--- src/rtl/adpcm_stream_ctrl.sv ---
// adpcm_stream_ctrl: clocks the CIC/ADPCM compressor, packs its 4-bit codes into bytes, buffers them in a FIFO
module adpcm_stream_ctrl #(
    parameter int PDM_DIV    = 4,
    parameter int DECIM      = 64,
    parameter int WARMUP     = 4,
    parameter int FIFO_DEPTH = 4
) (
    input  logic       clk,
    input  logic       rst_n,
    input  logic       start,
    input  logic       stop,
    output logic       cic_clk,
    output logic       cic_slow_clk,
    output logic       cic_en,
    input  logic       out_valid_i,
    input  logic [3:0] enc_pcm_i,
    output logic [7:0] m_data,
    output logic       m_valid,
    input  logic       m_ready,
    output logic       busy,
    output logic       overflow
);
    localparam int DW = PDM_DIV > 1 ? $clog2(PDM_DIV) : 1;
    localparam int CW = $clog2(DECIM);
    localparam int AW = FIFO_DEPTH > 1 ? $clog2(FIFO_DEPTH) : 1;
    localparam logic [DW-1:0] DIV_LAST = DW'(PDM_DIV - 1);
    localparam logic [CW-1:0] DEC_LAST = CW'(DECIM - 1);
    localparam logic [CW-1:0] DEC_HALF = CW'(DECIM / 2);
    localparam logic [7:0]    WARM_N   = 8'(WARMUP);
    localparam logic [AW-1:0] PTR_LAST = AW'(FIFO_DEPTH - 1);
    localparam logic [AW:0]   FULL_N   = (AW+1)'(FIFO_DEPTH);

    typedef enum logic [1:0] {S_IDLE, S_WARMUP, S_RUN, S_DRAIN} state_t;

    state_t          state, state_nxt;
    logic [DW-1:0]   div_cnt;
    logic [CW-1:0]   dec_cnt, dec_nxt;
    logic [7:0]      warm_cnt;
    logic            ov_q, pend, ev, run, adv, tick, rise, enter, push, pop, accept;
    logic [3:0]      low_nib;
    logic [7:0]      push_data;
    logic [7:0]      mem [FIFO_DEPTH];
    logic [AW-1:0]   wr_ptr, rd_ptr;
    logic [AW:0]     count;

    function automatic logic [AW-1:0] inc(input logic [AW-1:0] p);
        return p == PTR_LAST ? '0 : p + 1'b1;
    endfunction

    // Session sequencing: start opens a session, stop closes it (stop wins over start)
    always_comb begin
        state_nxt = state;
        case (state)
            S_IDLE:   if (start && !stop) state_nxt = S_WARMUP;
            S_WARMUP: state_nxt = stop ? S_IDLE : (warm_cnt == WARM_N ? S_RUN : S_WARMUP);
            S_RUN:    if (stop) state_nxt = S_DRAIN;
            default:  state_nxt = S_IDLE;
        endcase
    end

    // Clocks only advance while the session stays active, so DRAIN and IDLE see them parked at 0
    assign run       = state == S_WARMUP || state == S_RUN;
    assign adv       = run && (state_nxt == S_WARMUP || state_nxt == S_RUN);
    assign tick      = adv && div_cnt == DIV_LAST;
    assign rise      = tick && !cic_clk;
    assign dec_nxt   = !adv ? '0 : rise ? (dec_cnt == DEC_LAST ? '0 : dec_cnt + 1'b1) : dec_cnt;
    assign enter     = state == S_IDLE && state_nxt == S_WARMUP;
    assign ev        = out_valid_i && !ov_q;
    assign push      = pend && ((state == S_RUN && ev) || state == S_DRAIN);
    assign push_data = {state == S_DRAIN ? 4'h0 : enc_pcm_i, low_nib};
    assign pop       = m_valid && m_ready;
    assign accept    = push && (count != FULL_N || pop);
    assign cic_en    = run;
    assign busy      = state != S_IDLE;
    assign m_valid   = count != '0;
    assign m_data    = m_valid ? mem[rd_ptr] : 8'h00;

    // PDM-rate and decimated clock generation
    always_ff @(posedge clk) begin
        if (!rst_n) begin
            div_cnt      <= '0;
            dec_cnt      <= '0;
            cic_clk      <= 1'b0;
            cic_slow_clk <= 1'b0;
        end else begin
            div_cnt      <= (!adv || tick) ? '0 : div_cnt + 1'b1;
            cic_clk      <= adv && (cic_clk ^ tick);
            dec_cnt      <= dec_nxt;
            cic_slow_clk <= adv && dec_nxt < DEC_HALF;
        end
    end

    // State, warmup discard, nibble packing and FIFO bookkeeping
    always_ff @(posedge clk) begin
        if (!rst_n) begin
            state    <= S_IDLE;
            ov_q     <= 1'b0;
            warm_cnt <= '0;
            pend     <= 1'b0;
            low_nib  <= '0;
            overflow <= 1'b0;
            wr_ptr   <= '0;
            rd_ptr   <= '0;
            count    <= '0;
        end else begin
            state    <= state_nxt;
            ov_q     <= out_valid_i;
            warm_cnt <= enter ? '0 : (state == S_WARMUP && ev) ? warm_cnt + 8'd1 : warm_cnt;
            pend     <= !enter && ((state == S_RUN && ev) ? !pend : (state == S_DRAIN ? 1'b0 : pend));
            low_nib  <= (state == S_RUN && ev && !pend) ? enc_pcm_i : low_nib;
            overflow <= !enter && (overflow || (push && !accept));
            wr_ptr   <= accept ? inc(wr_ptr) : wr_ptr;
            rd_ptr   <= pop ? inc(rd_ptr) : rd_ptr;
            count    <= count + (AW+1)'(accept) - (AW+1)'(pop);
        end
    end

    // FIFO storage; only the occupancy needs reset
    always_ff @(posedge clk) begin
        if (accept) mem[wr_ptr] <= push_data;
    end
endmodule

--- config.mk ---
export PLATFORM = ihp-sg13g2
export DESIGN_NAME = adpcm_stream_ctrl
export DESIGN_NICKNAME = d
export VERILOG_FILES = /design/src/rtl/adpcm_stream_ctrl.sv
export SDC_FILE = /design/constraint.sdc
export NUM_CORES = 1
export LEC_CHECK = 0
export BUFFER_PORTS_ARGS = -buffer_cell sg13g2_buf_2
export CAP_MARGIN = 40
export CELL_PAD_IN_SITES_DETAIL_PLACEMENT = 0
export CELL_PAD_IN_SITES_GLOBAL_PLACEMENT = 1
export CORE_AREA = 17 17 100 164
export CTS_BUF_LIST = sg13g2_buf_2 sg13g2_buf_4 sg13g2_buf_8
export CTS_CLUSTER_SIZE = 8
export DETAILED_ROUTE_END_ITERATION = 16
export DIE_AREA = 0 0 117 181
export PLACE_DENSITY_LB_ADDON = 0.1
export SLEW_MARGIN = 10
export SYNTH_ARGS = -nofsm -noshare
export SYNTH_HDL_FRONTEND = slang
export SYNTH_SLANG_ARGS = --single-unit
export TNS_END_PERCENT = 1
--- constraint.sdc ---
create_clock -name clk -period 3.9 [get_ports clk]
set_input_delay 0.78 -clock clk [delete_from_list [all_inputs] [get_ports clk]]
set_output_delay 0.78 -clock clk [all_outputs]
set_load 0.05 [all_outputs]
* Yosys cells after proc, flatten, opt, wreduce, memory -nomap -nowiden
Memory sizes are Yosys's and may differ from the RTL's. A register that Yosys moved wholly into a read port is not among the register bits. Index checks and enable logic that the tools add are counted.
Word-level totals: output and inout port bits 14, bits in writable memories 32, bits of input ports 10, memories 1, bits in registers 34
Memory list:
- mem | words 4, width 8, rd ports 1, clocked after memory_dff 1, write ports 1, line 42 | logic [7:0] mem [FIFO_DEPTH];
Cells by class: magnitude comparators 1, reductions and logical operators 35, multiplexer cells 18, add/subtract/negate cells 7, bitwise gates (word level) 2, equal/unequal tests 11
Operator list (number):
- 2-to-1 mux 6 bit | 3
- logical AND 1 bit | 17
- 2-to-1 mux 2 bit | 8
- equality test 2 bit, second input constant | 6
- adder 8 x 1 -> 8 bit, second input constant | 1
- equality test 8 x 3 -> 1 bit, second input constant | 1
- 2-to-1 mux 8 bit | 1
- zero test 1 bit | 7
- adder 2 x 1 -> 2 bit, second input constant | 3
- adder 6 x 1 -> 6 bit, second input constant | 1
- equality test 6 bit, second input constant | 1
- logical OR 1 bit | 6
- less-than comparator 6 bit, second input constant | 1
- one-hot mux 2 bit (3 select lines) | 1
- equality test 2 x 1 -> 1 bit, second input constant | 2
- 2-to-1 mux 1 bit | 4
- 2-to-1 mux 4 bit | 1
- OR reduction 2 bit | 2
- adder 3 x 1 -> 3 bit | 1
- inequality test 3 bit, second input constant | 1
- nonzero test 3 bit | 1
- subtractor 3 x 1 -> 3 bit | 1
- zero test 2 bit | 1
- nonzero test 2 bit | 1
- other kinds (2) | 2

* Depth between registers and ports, before layout
Gate-level depths: netlist of the first run.
depth after elaboration 13, mapped depth 7

* Worst setup path after synthesis of the first run
OpenSTA, ideal clock, no wires.
kind register to output, start point reg with a tool-made name, end point out m_data[0], path buffers 1, required time 3.120 ns, stages on the path, launching flop included 4, setup slack 2.097 ns, data arrival time 1.023 ns, path through dfrbpq_1 -> buf_1 -> mux4_1 -> nor2b_1
RTL lines:
- to (decl) | line 17 | output logic [7:0] m_data,

* Worst setup path after layout of the first run
start point in m_ready, end point mem mem[3][7]
On the way: word-level cells in the longest chain between the ends 5
RTL lines:
- from (decl) | line 19 | input logic m_ready,
- logical AND 1 bit | line 71 | assign pop = m_valid && m_ready;
- logical OR 1 bit | line 72 | assign accept = push && (count != FULL_N || pop);
- logical AND 1 bit | line 72
- 2-to-1 mux 1 bit | line 120 | if (accept) mem[wr_ptr] <= push_data;
- 2-to-1 mux 1 bit (not written as such) | line 120
- to (decl) | line 42
No other way between the ends.

==> results.md, run 1 <==
* Mux cell area share after synthesis at 15.3%
* Final setup vio count at 0
* Crit path kind: in2reg
* Post-DRT Antenna Nets at 0
* Compound-gate portion of the synthesized area at 4.09%
* Max-fanout violation count at 1
* Leak pwr at 339 nW
* Synth Cell Area at 5810 um2
* Clk_skew at 0.00379 ns
* Final min period at 2.01 ns
* Longest Clk Path Bufs at 2
* Synthesis-stage register bit count at 68
* Area grow syn2layout at 19.0%
* # Taps at 0
* Worst Path Required at 4.00 ns
* Setup tns final at 0 ns
* Final WL at 8.45 mm
* Max VDD drop at 2070 uV
* Clock slew at reported path FFs at 0.03 ns
* Signal arrival time at the worst endpoint at 2.11 ns
* Worst Path Max Fanout at 8
* # IOs at 24
* Cell Area, Placed at 6440 um2
* Failing checks: fanout limit
* Status: finished with violations
* Hold path startpoint: overflow
* HP Class: reg2reg
* Synthesis warning total at 1
* Largest family of logic cells by synthesized area: simple AND/OR/NAND/NOR gates
* DRC violations left at 0
* RSZ-0062 raised after global routing: no
* Port bufs at 23
* Part of the Yosys area used for sequential elements at 57.4%
* Via count at 2080
* Die Width at 117 um
* Largest net degree at the start of global routing at 17
* Root Buffer: buf_8
* Pre-Repair DR Iteration Count at 4
* Post-CTS Hold Buffers at 0
* Drt via density at 5.31
* CTS Buf Count at 17
* Most Crowded Layer GR: Metal2
* 1st-iter DRT viols at 58
* FF-to-FF Start: state[0]
* Initial antenna violation count at 0
* Yosys cell types at 30
* Antenna cell count at 0
* Critical-path top delay cell: nand3_1
* Pins over their slew limit at 0
* Share of layout cells above drive strength 1 at 11.0%
* Post-CTS setup buffers at 0
* Core footprint at 11900 um2
* GRT Util Overall at 6.06%
* Final GP Congestion at 0.465
* Worst slew margin at 78.0%
* Post-synthesis cell count at 275
* TritonCTS clock tree: built
* Post-DP HPWL at 6.41 mm
* CTS resizes at 0
* CP delay by family, top: simple AND/OR/NAND/NOR gates
* CTS H-tree depth at 4
* Net count, final at 392
* Crit path capture type: flop
* Worst setup path start: m_ready
* Max incr delay on CP at 0.57 ns
* Initial Util at 49.0%
* Die Footprint at 21200 um2
* Post-route cell area at 6910 um2
* Grt Metal2 use at 16.9%
* Xor-xnor portion of the synthesized cell area at 4.50%
* GRT overflow at 0
* Die Y at 181 um
* Hold Fails Final Rpt at 0
* Number of global-route vias before repair at 2197
* Metal4 GRT Util at 0%
* Fmax at 0.499 GHz
* Worst-Skew Late Latency at 0.22 ns
* Avg WL per Cell at 21.5 um
* Metal3 usage at 8.42%
* CP bufs+invs at 1
* Global-route wire length before repair at 13.9 mm
* Final Cycle Share at 51.4%
* Startpoint Class: input port
* Simple-gate share of the synthesized area at 15.9%
* Syn_area_per_cell at 21.1 um2
* Worst-Margin Slew at 0.552 ns
* Rows at 38
* PwrDens at 217 nW/um2
* Clock sinks at 68
* Crit-path cells: buf_2 -> nor2_1 -> a221oi_1 -> nand3_1 -> mux2_1
* Number of max-cap violations at 0
-- report_power, final --
part	switching [W]	total, W	internal (W)
Clock	0.000196	0.000522	0.000326
Combinational	0.0000206	0.0000278	0.00000714
Sequential	0.00000104	0.000948	0.000947
Total	0.000217	0.00150	0.00128
-- layer usage --
metal | vias up | wire [um]
Metal1 | 1175 | -
Metal5 | - | 0
Metal2 | 891 | 5150
Metal4 | 0 | 91
Metal3 | 14 | 3200
-- through the flow --
step	instances	total power, W	hold WS (ns)	utilization [%]	setup slack (ns)
after floorplan	342	0.000974	0.271	-	2.10
after global placement	363	0.000983	0.284	54.3	1.72
after detailed placement	363	0.000983	0.287	54.3	1.67
after CTS	392	0.00151	0.296	58.2	1.87
after global routing	392	0.00154	0.319	58.2	1.78
final	392	0.00150	0.292	58.2	1.89
-- cell families after synthesis --
group                     Yosys count
buffers and inverters              18
other                               1
and+or+nand+nor                   107
DFF                                68
AOI/OAI and AO/OA                  23
xor gates and xnor gates           18
muxes                              40
-- worst paths after layout --
path	endpoint	slack, ns	depth (start not counted)
min	overflow	0.29	2
max	mem[3][7]	1.89	5
max reg2reg	mem[3][7]	2.21	4
min reg2reg	overflow	0.29	2
-- worst min-delay path, stage by stage (launching register included) --
cell and delay, ns:
dfrbpq_1 0.17, inv_1 0.03, a21oi_1 0.05
-- placed cells by master (no fill, tap or decap), drive strengths merged, types with 8 or more instances in the layout --
cell type,count
dfrbpq,68
tiehi,68
buf,47
nor2,32
mux2,32
nand2,24
inv,21
a21oi,13
nor2b,11
xnor2,9
xor2,9
mux4,8
-- registers in the layout, indices dropped and copies added (netlist names), 2 cells and up, named ones only --
name and cells:
count 3, rd_ptr 2, state 2, div_cnt 2, low_nib 4, mem 32, dec_cnt 6, warm_cnt 8
wr_ptr 2
-- Yosys cell counts, drive strengths merged --
cell     n  area [um2]
mux4     8         305
nand3b   3        38.1
nand2b   7        63.5
a221oi   3        43.5
nor2    32         232
and2     7        63.5
o21ai    3        27.2
xor2     9         131
xnor2    9         131
or4      1        14.5
tiehi    1        7.26
nand4    6        65.3
a22oi    1        10.8
dfrbpq  68        3330
inv      9        49.0
nand2   24         181
a21o     3        38.1
a21oi   13         118
and4     1        14.5
nand3    5        45.4
buf      9         111
or2      1        9.07
nor2b   11        99.8
mux2    32         581
nor4     4        43.5
nor3     5        52.6
-- layout make-up --
type                            instances  area, um2
Clock buffer                           17        401
Clock inverter                         12       65.3
Fill cell                             646       4950
Inverter                                9       49.0
Multi-Input combinational cell        188       2310
Sequential cell                        68       3330
Tie cell                               68        494
Timing Repair Buffer                   30        259
Power figures use the tool's default switching activity.
==> run 2, diff against run 1 <==
Settings changed: CORE_AREA 17 17 100 164 to 17 17 103 170, DIE_AREA 0 0 117 181 to 0 0 120 187.
Clock period 3.9 ns to 1.7 ns, I/O delays scaled along.
==> results.md, run 2 (synthesis results as in run 1) <==
* Status: finished with violations
* Failing checks: fanout limit
* Switching Share at 14.7% (+0.19 points)
* Pre-Repair DR Iteration Count at 4 (unchanged)
* Crit path kind: reg2out
* Hold Fails Final Rpt at 0 (unchanged)
* Drt via density at 5.34 (+0.67%)
* Metal2 wire length at 5.16 mm (+0.14%)
* Longest Clk Path Bufs at 2 (unchanged)
* Number of max-cap violations at 0 (unchanged)
* Final setup vio count at 0 (unchanged)
* RSZ-0062 raised after global routing: no
* Die Y at 187 um (+3.3%)
* Final GP Congestion at 0.473 (+1.7%)
* Worst-Margin Slew at 0.375 ns (-0.178 ns)
* # Taps at 0 (unchanged)
* FF-to-FF End: mem[1][0]
* GRT overflow at 0 (unchanged)
* Clock power share at 35.0% (+0.2 points)
* Antenna cell count at 0 (unchanged)
* HP Class: in2reg
* Post-CTS setup buffers at 0 (unchanged)
* CTS resizes at 0 (unchanged)
* CTS H-tree depth at 4 (unchanged)
* Total power at 0.00344 W (+130%)
* Worst Path Required at 1.36 ns (-2.64 ns)
* Clock sinks at 68 (unchanged)
* FF-to-FF Start: state[0]
* Reg-to-reg slack, setup at 0.26 ns (-1.95 ns)
* Clock slew at reported path FFs at 0.03 ns (about the same)
* Area grow syn2layout at 19.8%
* Final WL at 8.75 mm (+3.6%)
* WHS Endpoint: ov_q
* Filler cells at 679 (+5.1%)
* Signal arrival time at the worst endpoint at 1.16 ns (-0.95 ns)
* Initial Util at 46.1% (-2.9 points)
* Largest registers: mem (32), warm_cnt (8), dec_cnt (6)
* Die Width at 120 um (+2.6%)
* Fmax at 0.667 GHz
* Worst-Skew Late Latency at 0.23 ns (about the same)
* 1st-iter DRT viols at 108 (+86%)
* Worst Path Max Fanout at 8 (unchanged)
* Leak pwr at 385 nW (+13%)
* Final Cycle Share at 88.2%
* Reg power frac at 63.2% (about the same)
* Die Footprint at 22400 um2 (+6.0%)
* Crit path capture type: output port
* Post-DP HPWL at 6.59 mm (+2.8%)
* Cells after DPL at 369 (+1.7%)
* Global-route wire length before repair at 14.2 mm (+1.8%)
* Max Used Layer: Metal5
* Max VDD drop at 7460 uV (+260%)
* Share of layout cells above drive strength 1 at 11.8% (+0.84 points)
* Port bufs at 23 (unchanged)
* Post-CTS Hold Buffers at 0 (unchanged)
* Max-fanout violation count at 1 (unchanged)
* # IOs at 24 (unchanged)
* Most frequent cells in the layout: dfrbpq_1, tiehi, nor2_1, mux2_1, buf_2
* Core footprint at 12600 um2 (+6.2%)
* Worst slew margin at 85.1% (+7.1 points)
* Rows at 39 (+2.6%)
* PwrDens at 495 nW/um2 (+130%)
* Logic pwr share at 1.9% (about the same)
* Post-DRT Antenna Nets at 0 (unchanged)
* Biggest register: mem
* Number of global-route vias before repair at 2241 (+2.0%)
* GRT Util Overall at 5.99% (-0.073 points)
* Largest net degree at the start of global routing at 17 (unchanged)
* Net count, final at 398 (+1.5%)
* TritonCTS clock tree: built
* Via count at 2126 (+2.2%)
* Sw power at 0.000506 W (+130%)
* Cell Count, Final, Fillers Out at 398 (+1.5%)
* Setup tns final at 0 ns (unchanged)
* Max reg flops at 32 (unchanged)
* CTS Buf Count at 17 (unchanged)
* Worst Hold Depth at 2 (unchanged)
* Pins over their slew limit at 0 (unchanged)
* DRC violations left at 0 (unchanged)
* Startpoint Class: flop
* Root Buffer: buf_8
* Metal3 WL post-DR at 3.52 mm (+10%)
* Internal Power at 0.00293 W (+130%)
* WL Metal4 at 58 um (-36%)
* Avg WL per Cell at 22.0 um (+2.0%)
* Final min period at 1.50 ns
* Clk_skew at 0.00419 ns (+0.000401 ns)
* Initial antenna violation count at 0 (unchanged)
* Hold path startpoint: out_valid_i
* Reg2Reg Depth at 6 (+2)
-- run 2: changes by cell type in the layout (fill, tap and decap cells not counted) --
| cell | delta |
|---|---|
| buf_2 | +4 |
| buf_1 | +2 |
-- run 2: through the flow --
step           hold slack, ns  utilization [%]  instance area [um2]  setup WS (ns)
3_5_place_dp            0.297             51.5                 6490          0.157
2_1_floorplan           0.271                -                 6290          0.337
5_1_grt                 0.263             55.2                 6960         0.0288
6_report                0.272             55.2                 6960          0.200
3_3_place_gp            0.281             51.5                 6490          0.204
4_1_cts                 0.261             55.2                 6960          0.146
-- run 2: layer usage --
| metal | up-vias | track usage [%] |
|---|---|---|
| Metal1 | 1179 | - |
| Metal2 | 926 | 16.0 |
| Metal5 | - | 0 |
| Metal4 | 2 | 0 |
| Metal3 | 19 | 8.78 |
-- run 2: cell type report --
type / instances / area, um2 / share of cell area (%)
inverters: 9 / 49.0 / 0.704
clock inverters: 12 / 65.3 / 0.939
flip-flops and latches: 68 / 3330 / 47.9
multi-input cells: 188 / 2310 / 33.2
repair buffers: 36 / 310 / 4.46
clock buffers: 17 / 401 / 5.76
tie cells: 68 / 494 / 7.09
-- run 2: how the worst max path moves through the flow --
stage,startpoint,end,slack (ns),cells past startpoint
finish,count[0],m_data[2],0.20,4
global route,count[0],m_valid,0.03,4
CTS,count[0],m_valid,0.15,4
detailed placement,m_ready,mem[1][2],0.16,7
global placement,m_ready,mem[1][3],0.20,7
floorplan,flop,m_data[0],0.34,3
-- run 2: power groups by stage --
stage / Clock (W) / Sequential [W] / Combinational [W]
finish: 0.00120 / 0.00217 / 0.0000639
global route: 0.00129 / 0.00217 / 0.0000744
CTS: 0.00123 / 0.00217 / 0.0000627
detailed placement: 0 / 0.00219 / 0.0000627
global placement: 0 / 0.00219 / 0.0000626
floorplan: 0 / 0.00219 / 0.0000418
-- run 2: worst max-delay path, stage by stage, from the launching register on --
cell and delay, ns:
dfrbpq_1 0.24, nor3_2 0.33, buf_1 0.18, nor2b_1 0.05
buf_2 0.13
==> run 3, diff against run 2 <==
Settings changed: CORE_AREA 17 17 103 170 to 25 25 111 178, DIE_AREA 0 0 120 187 to 0 0 136 203.
==> results.md, run 3 (synthesis results as in run 1) <==
* Status: finished with violations
* Failing checks: fanout limit
* Area grow syn2layout at 19.9% (about the same)
* PwrDens at 496 nW/um2 (+0.21%)
* Share of layout cells above drive strength 1 at 11.5% (-0.28 points)
* Largest registers: mem (32), warm_cnt (8), dec_cnt (6)
* Die Width at 136 um (+13%)
* Final Cycle Share at 87.0% (-1.3 points)
* Reg2Reg Depth at 6 (unchanged)
* Antenna cell count at 0 (unchanged)
* Port bufs at 23 (unchanged)
* WP depth at 4 (unchanged)
* Crit path kind: reg2out
* Hold Fails Final Rpt at 0 (unchanged)
* Final min period at 1.48 ns (-0.0217 ns)
* Max VDD drop at 4070 uV (-45%)
* Drt via density at 5.35 (+0.12%)
* Net count, final at 399 (+0.25%)
* HP Class: in2reg
* Sw power at 0.000516 W (+1.9%)
* Final setup vio count at 0 (unchanged)
* Fmax at 0.676 GHz (+1.5%)
* DRC violations left at 0 (unchanged)
* Cell Area, Placed at 6500 um2 (about the same)
* # IOs at 24 (unchanged)
* CTS H-tree depth at 4 (unchanged)
* Leak pwr at 403 nW (+4.6%)
* Pre-Repair DR Iteration Count at 4 (unchanged)
* Worst-Margin Slew at 0.289 ns (-0.0861 ns)
* TritonCTS clock tree: built
* Logic pwr share at 1.9% (about the same)
* Pins over their slew limit at 0 (unchanged)
* Worst Hold Depth at 2 (unchanged)
* Largest net degree at the start of global routing at 17 (unchanged)
* Core footprint at 12900 um2 (+2.6%)
* CP delay by family, top: buffers and inverters
* 1st-iter DRT viols at 106 (-1.9%)
* Worst Path Max Fanout at 8 (unchanged)
* Initial Util at 44.9% (-1.2 points)
* Final WL at 9.08 mm (+3.7%)
* Rows at 40 (+2.6%)
* GRT Util Overall at 5.00% (-0.99 points)
* Metal2 wire length at 5.46 mm (+5.7%)
* Worst Path Required at 1.36 ns (about the same)
* Clk_skew at 0.00381 ns (-0.000375 ns)
* CP bufs+invs at 2 (unchanged)
* Via count at 2134 (+0.38%)
* Post-DP HPWL at 6.97 mm (+5.8%)
* # Taps at 0 (unchanged)
* Clock slew at reported path FFs at 0.03 ns (about the same)
* Clock power share at 35.1% (about the same)
* CTS resizes at 0 (unchanged)
* Max incr delay on CP at 0.30 ns (-0.03 ns)
* Max reg flops at 32 (unchanged)
* CTS Buf Count at 17 (unchanged)
* Post-DRT Antenna Nets at 0 (unchanged)
* Cell Count, Final, Fillers Out at 399 (+0.25%)
* Critical-path top delay cell: mux4_1
* Avg WL per Cell at 22.8 um (+3.5%)
* Die Y at 203 um (+8.6%)
* Worst-Skew Late Latency at 0.23 ns (about the same)
* Internal Power at 0.00294 W (about the same)
* Metal3 WL post-DR at 3.55 mm (+0.65%)
* Die Footprint at 27600 um2 (+23%)
* Global-route wire length before repair at 14.7 mm (+3.7%)
* Setup tns final at 0 ns (unchanged)
* Crit path capture type: output port
* Startpoint Class: flop
* Worst slew margin at 88.5% (+3.4 points)
* Number of global-route vias before repair at 2251 (+0.45%)
* Most frequent cells in the layout: dfrbpq_1, tiehi, nor2_1, mux2_1, buf_2
* RSZ-0062 raised after global routing: no
* Post-CTS Hold Buffers at 0 (unchanged)
* Biggest register: mem
* Signal arrival time at the worst endpoint at 1.14 ns (-0.02 ns)
* Total power at 0.00345 W (+0.29%)
* GRT overflow at 0 (unchanged)
* Number of max-cap violations at 0 (unchanged)
* Longest Clk Path Bufs at 2 (unchanged)
* Final GP Congestion at 0.462 (-2.4%)
* Post-CTS setup buffers at 0 (unchanged)
* Post-route cell area at 6960 um2 (about the same)
* WL Metal4 at 75 um (+29%)
* Most used cell, CP: buf_2
* Switching Share at 14.9% (+0.23 points)
* Initial antenna violation count at 0 (unchanged)
* Clock sinks at 68 (unchanged)
* Root Buffer: buf_8
* Crit-path cells: buf_2 -> mux4_1 -> nor2b_1 -> buf_2
* Reg power frac at 63.0% (-0.2 points)
* Max-fanout violation count at 1 (unchanged)
* Cells after DPL at 370 (+0.27%)
## run 3: cell count changes in the layout (fill, tap and decap cells not counted), sizes merged
cell,change
buf,+1
## run 3: through the flow
step / worst slack (ns) / hold slack, ns / util [%]
final: 0.222 / 0.270 / 53.9
after global routing: 0.0847 / 0.250 / 53.9
after CTS: 0.178 / 0.259 / 53.9
after detailed placement: 0.199 / 0.286 / 50.3
after global placement: 0.243 / 0.284 / 50.3
after floorplan: 0.337 / 0.271 / -
## run 3: final timing paths
path                             startpoint  slack (ns)          to
worst max-delay path                   flop        0.22   m_data[2]
worst min-delay path            out_valid_i        0.27        ov_q
worst max register to register     state[0]        0.30   mem[1][7]
worst min register to register   div_cnt[0]        0.29  div_cnt[0]
## run 3: power by group through the flow
stage,Combinational [W],Sequential [W],Clock (W)
2_1_floorplan,0.0000418,0.00219,0
3_3_place_gp,0.0000640,0.00219,0
3_5_place_dp,0.0000637,0.00219,0
4_1_cts,0.0000639,0.00217,0.00124
5_1_grt,0.0000750,0.00217,0.00131
6_report,0.0000654,0.00217,0.00121
## run 3: cell type report
type	count	area, um2
clock buffers	17	401
clock inverters	12	65.3
fillers	720	5950
inverters	9	49.0
multi-input cells	188	2310
flip-flops and latches	68	3330
tie cells	68	494
repair buffers	37	316
## run 3: layer usage
| metal | up-vias | track usage (%) | share of wire (%) |
|---|---|---|---|
| Metal5 | - | 0 | 0 |
| Metal4 | 0 | 0 | 0.83 |
| Metal2 | 921 | 13.6 | 60 |
| Metal1 | 1192 | - | - |
| Metal3 | 21 | 7.00 | 39 |
## run 3: worst reg2reg max path, stage by stage (launching register included)
cell      delay (ns)
dfrbpq_1        0.24
inv_1           0.14
a221oi_1        0.30
nand2_2         0.10
or2_1           0.20
buf_1           0.15
mux2_1          0.15
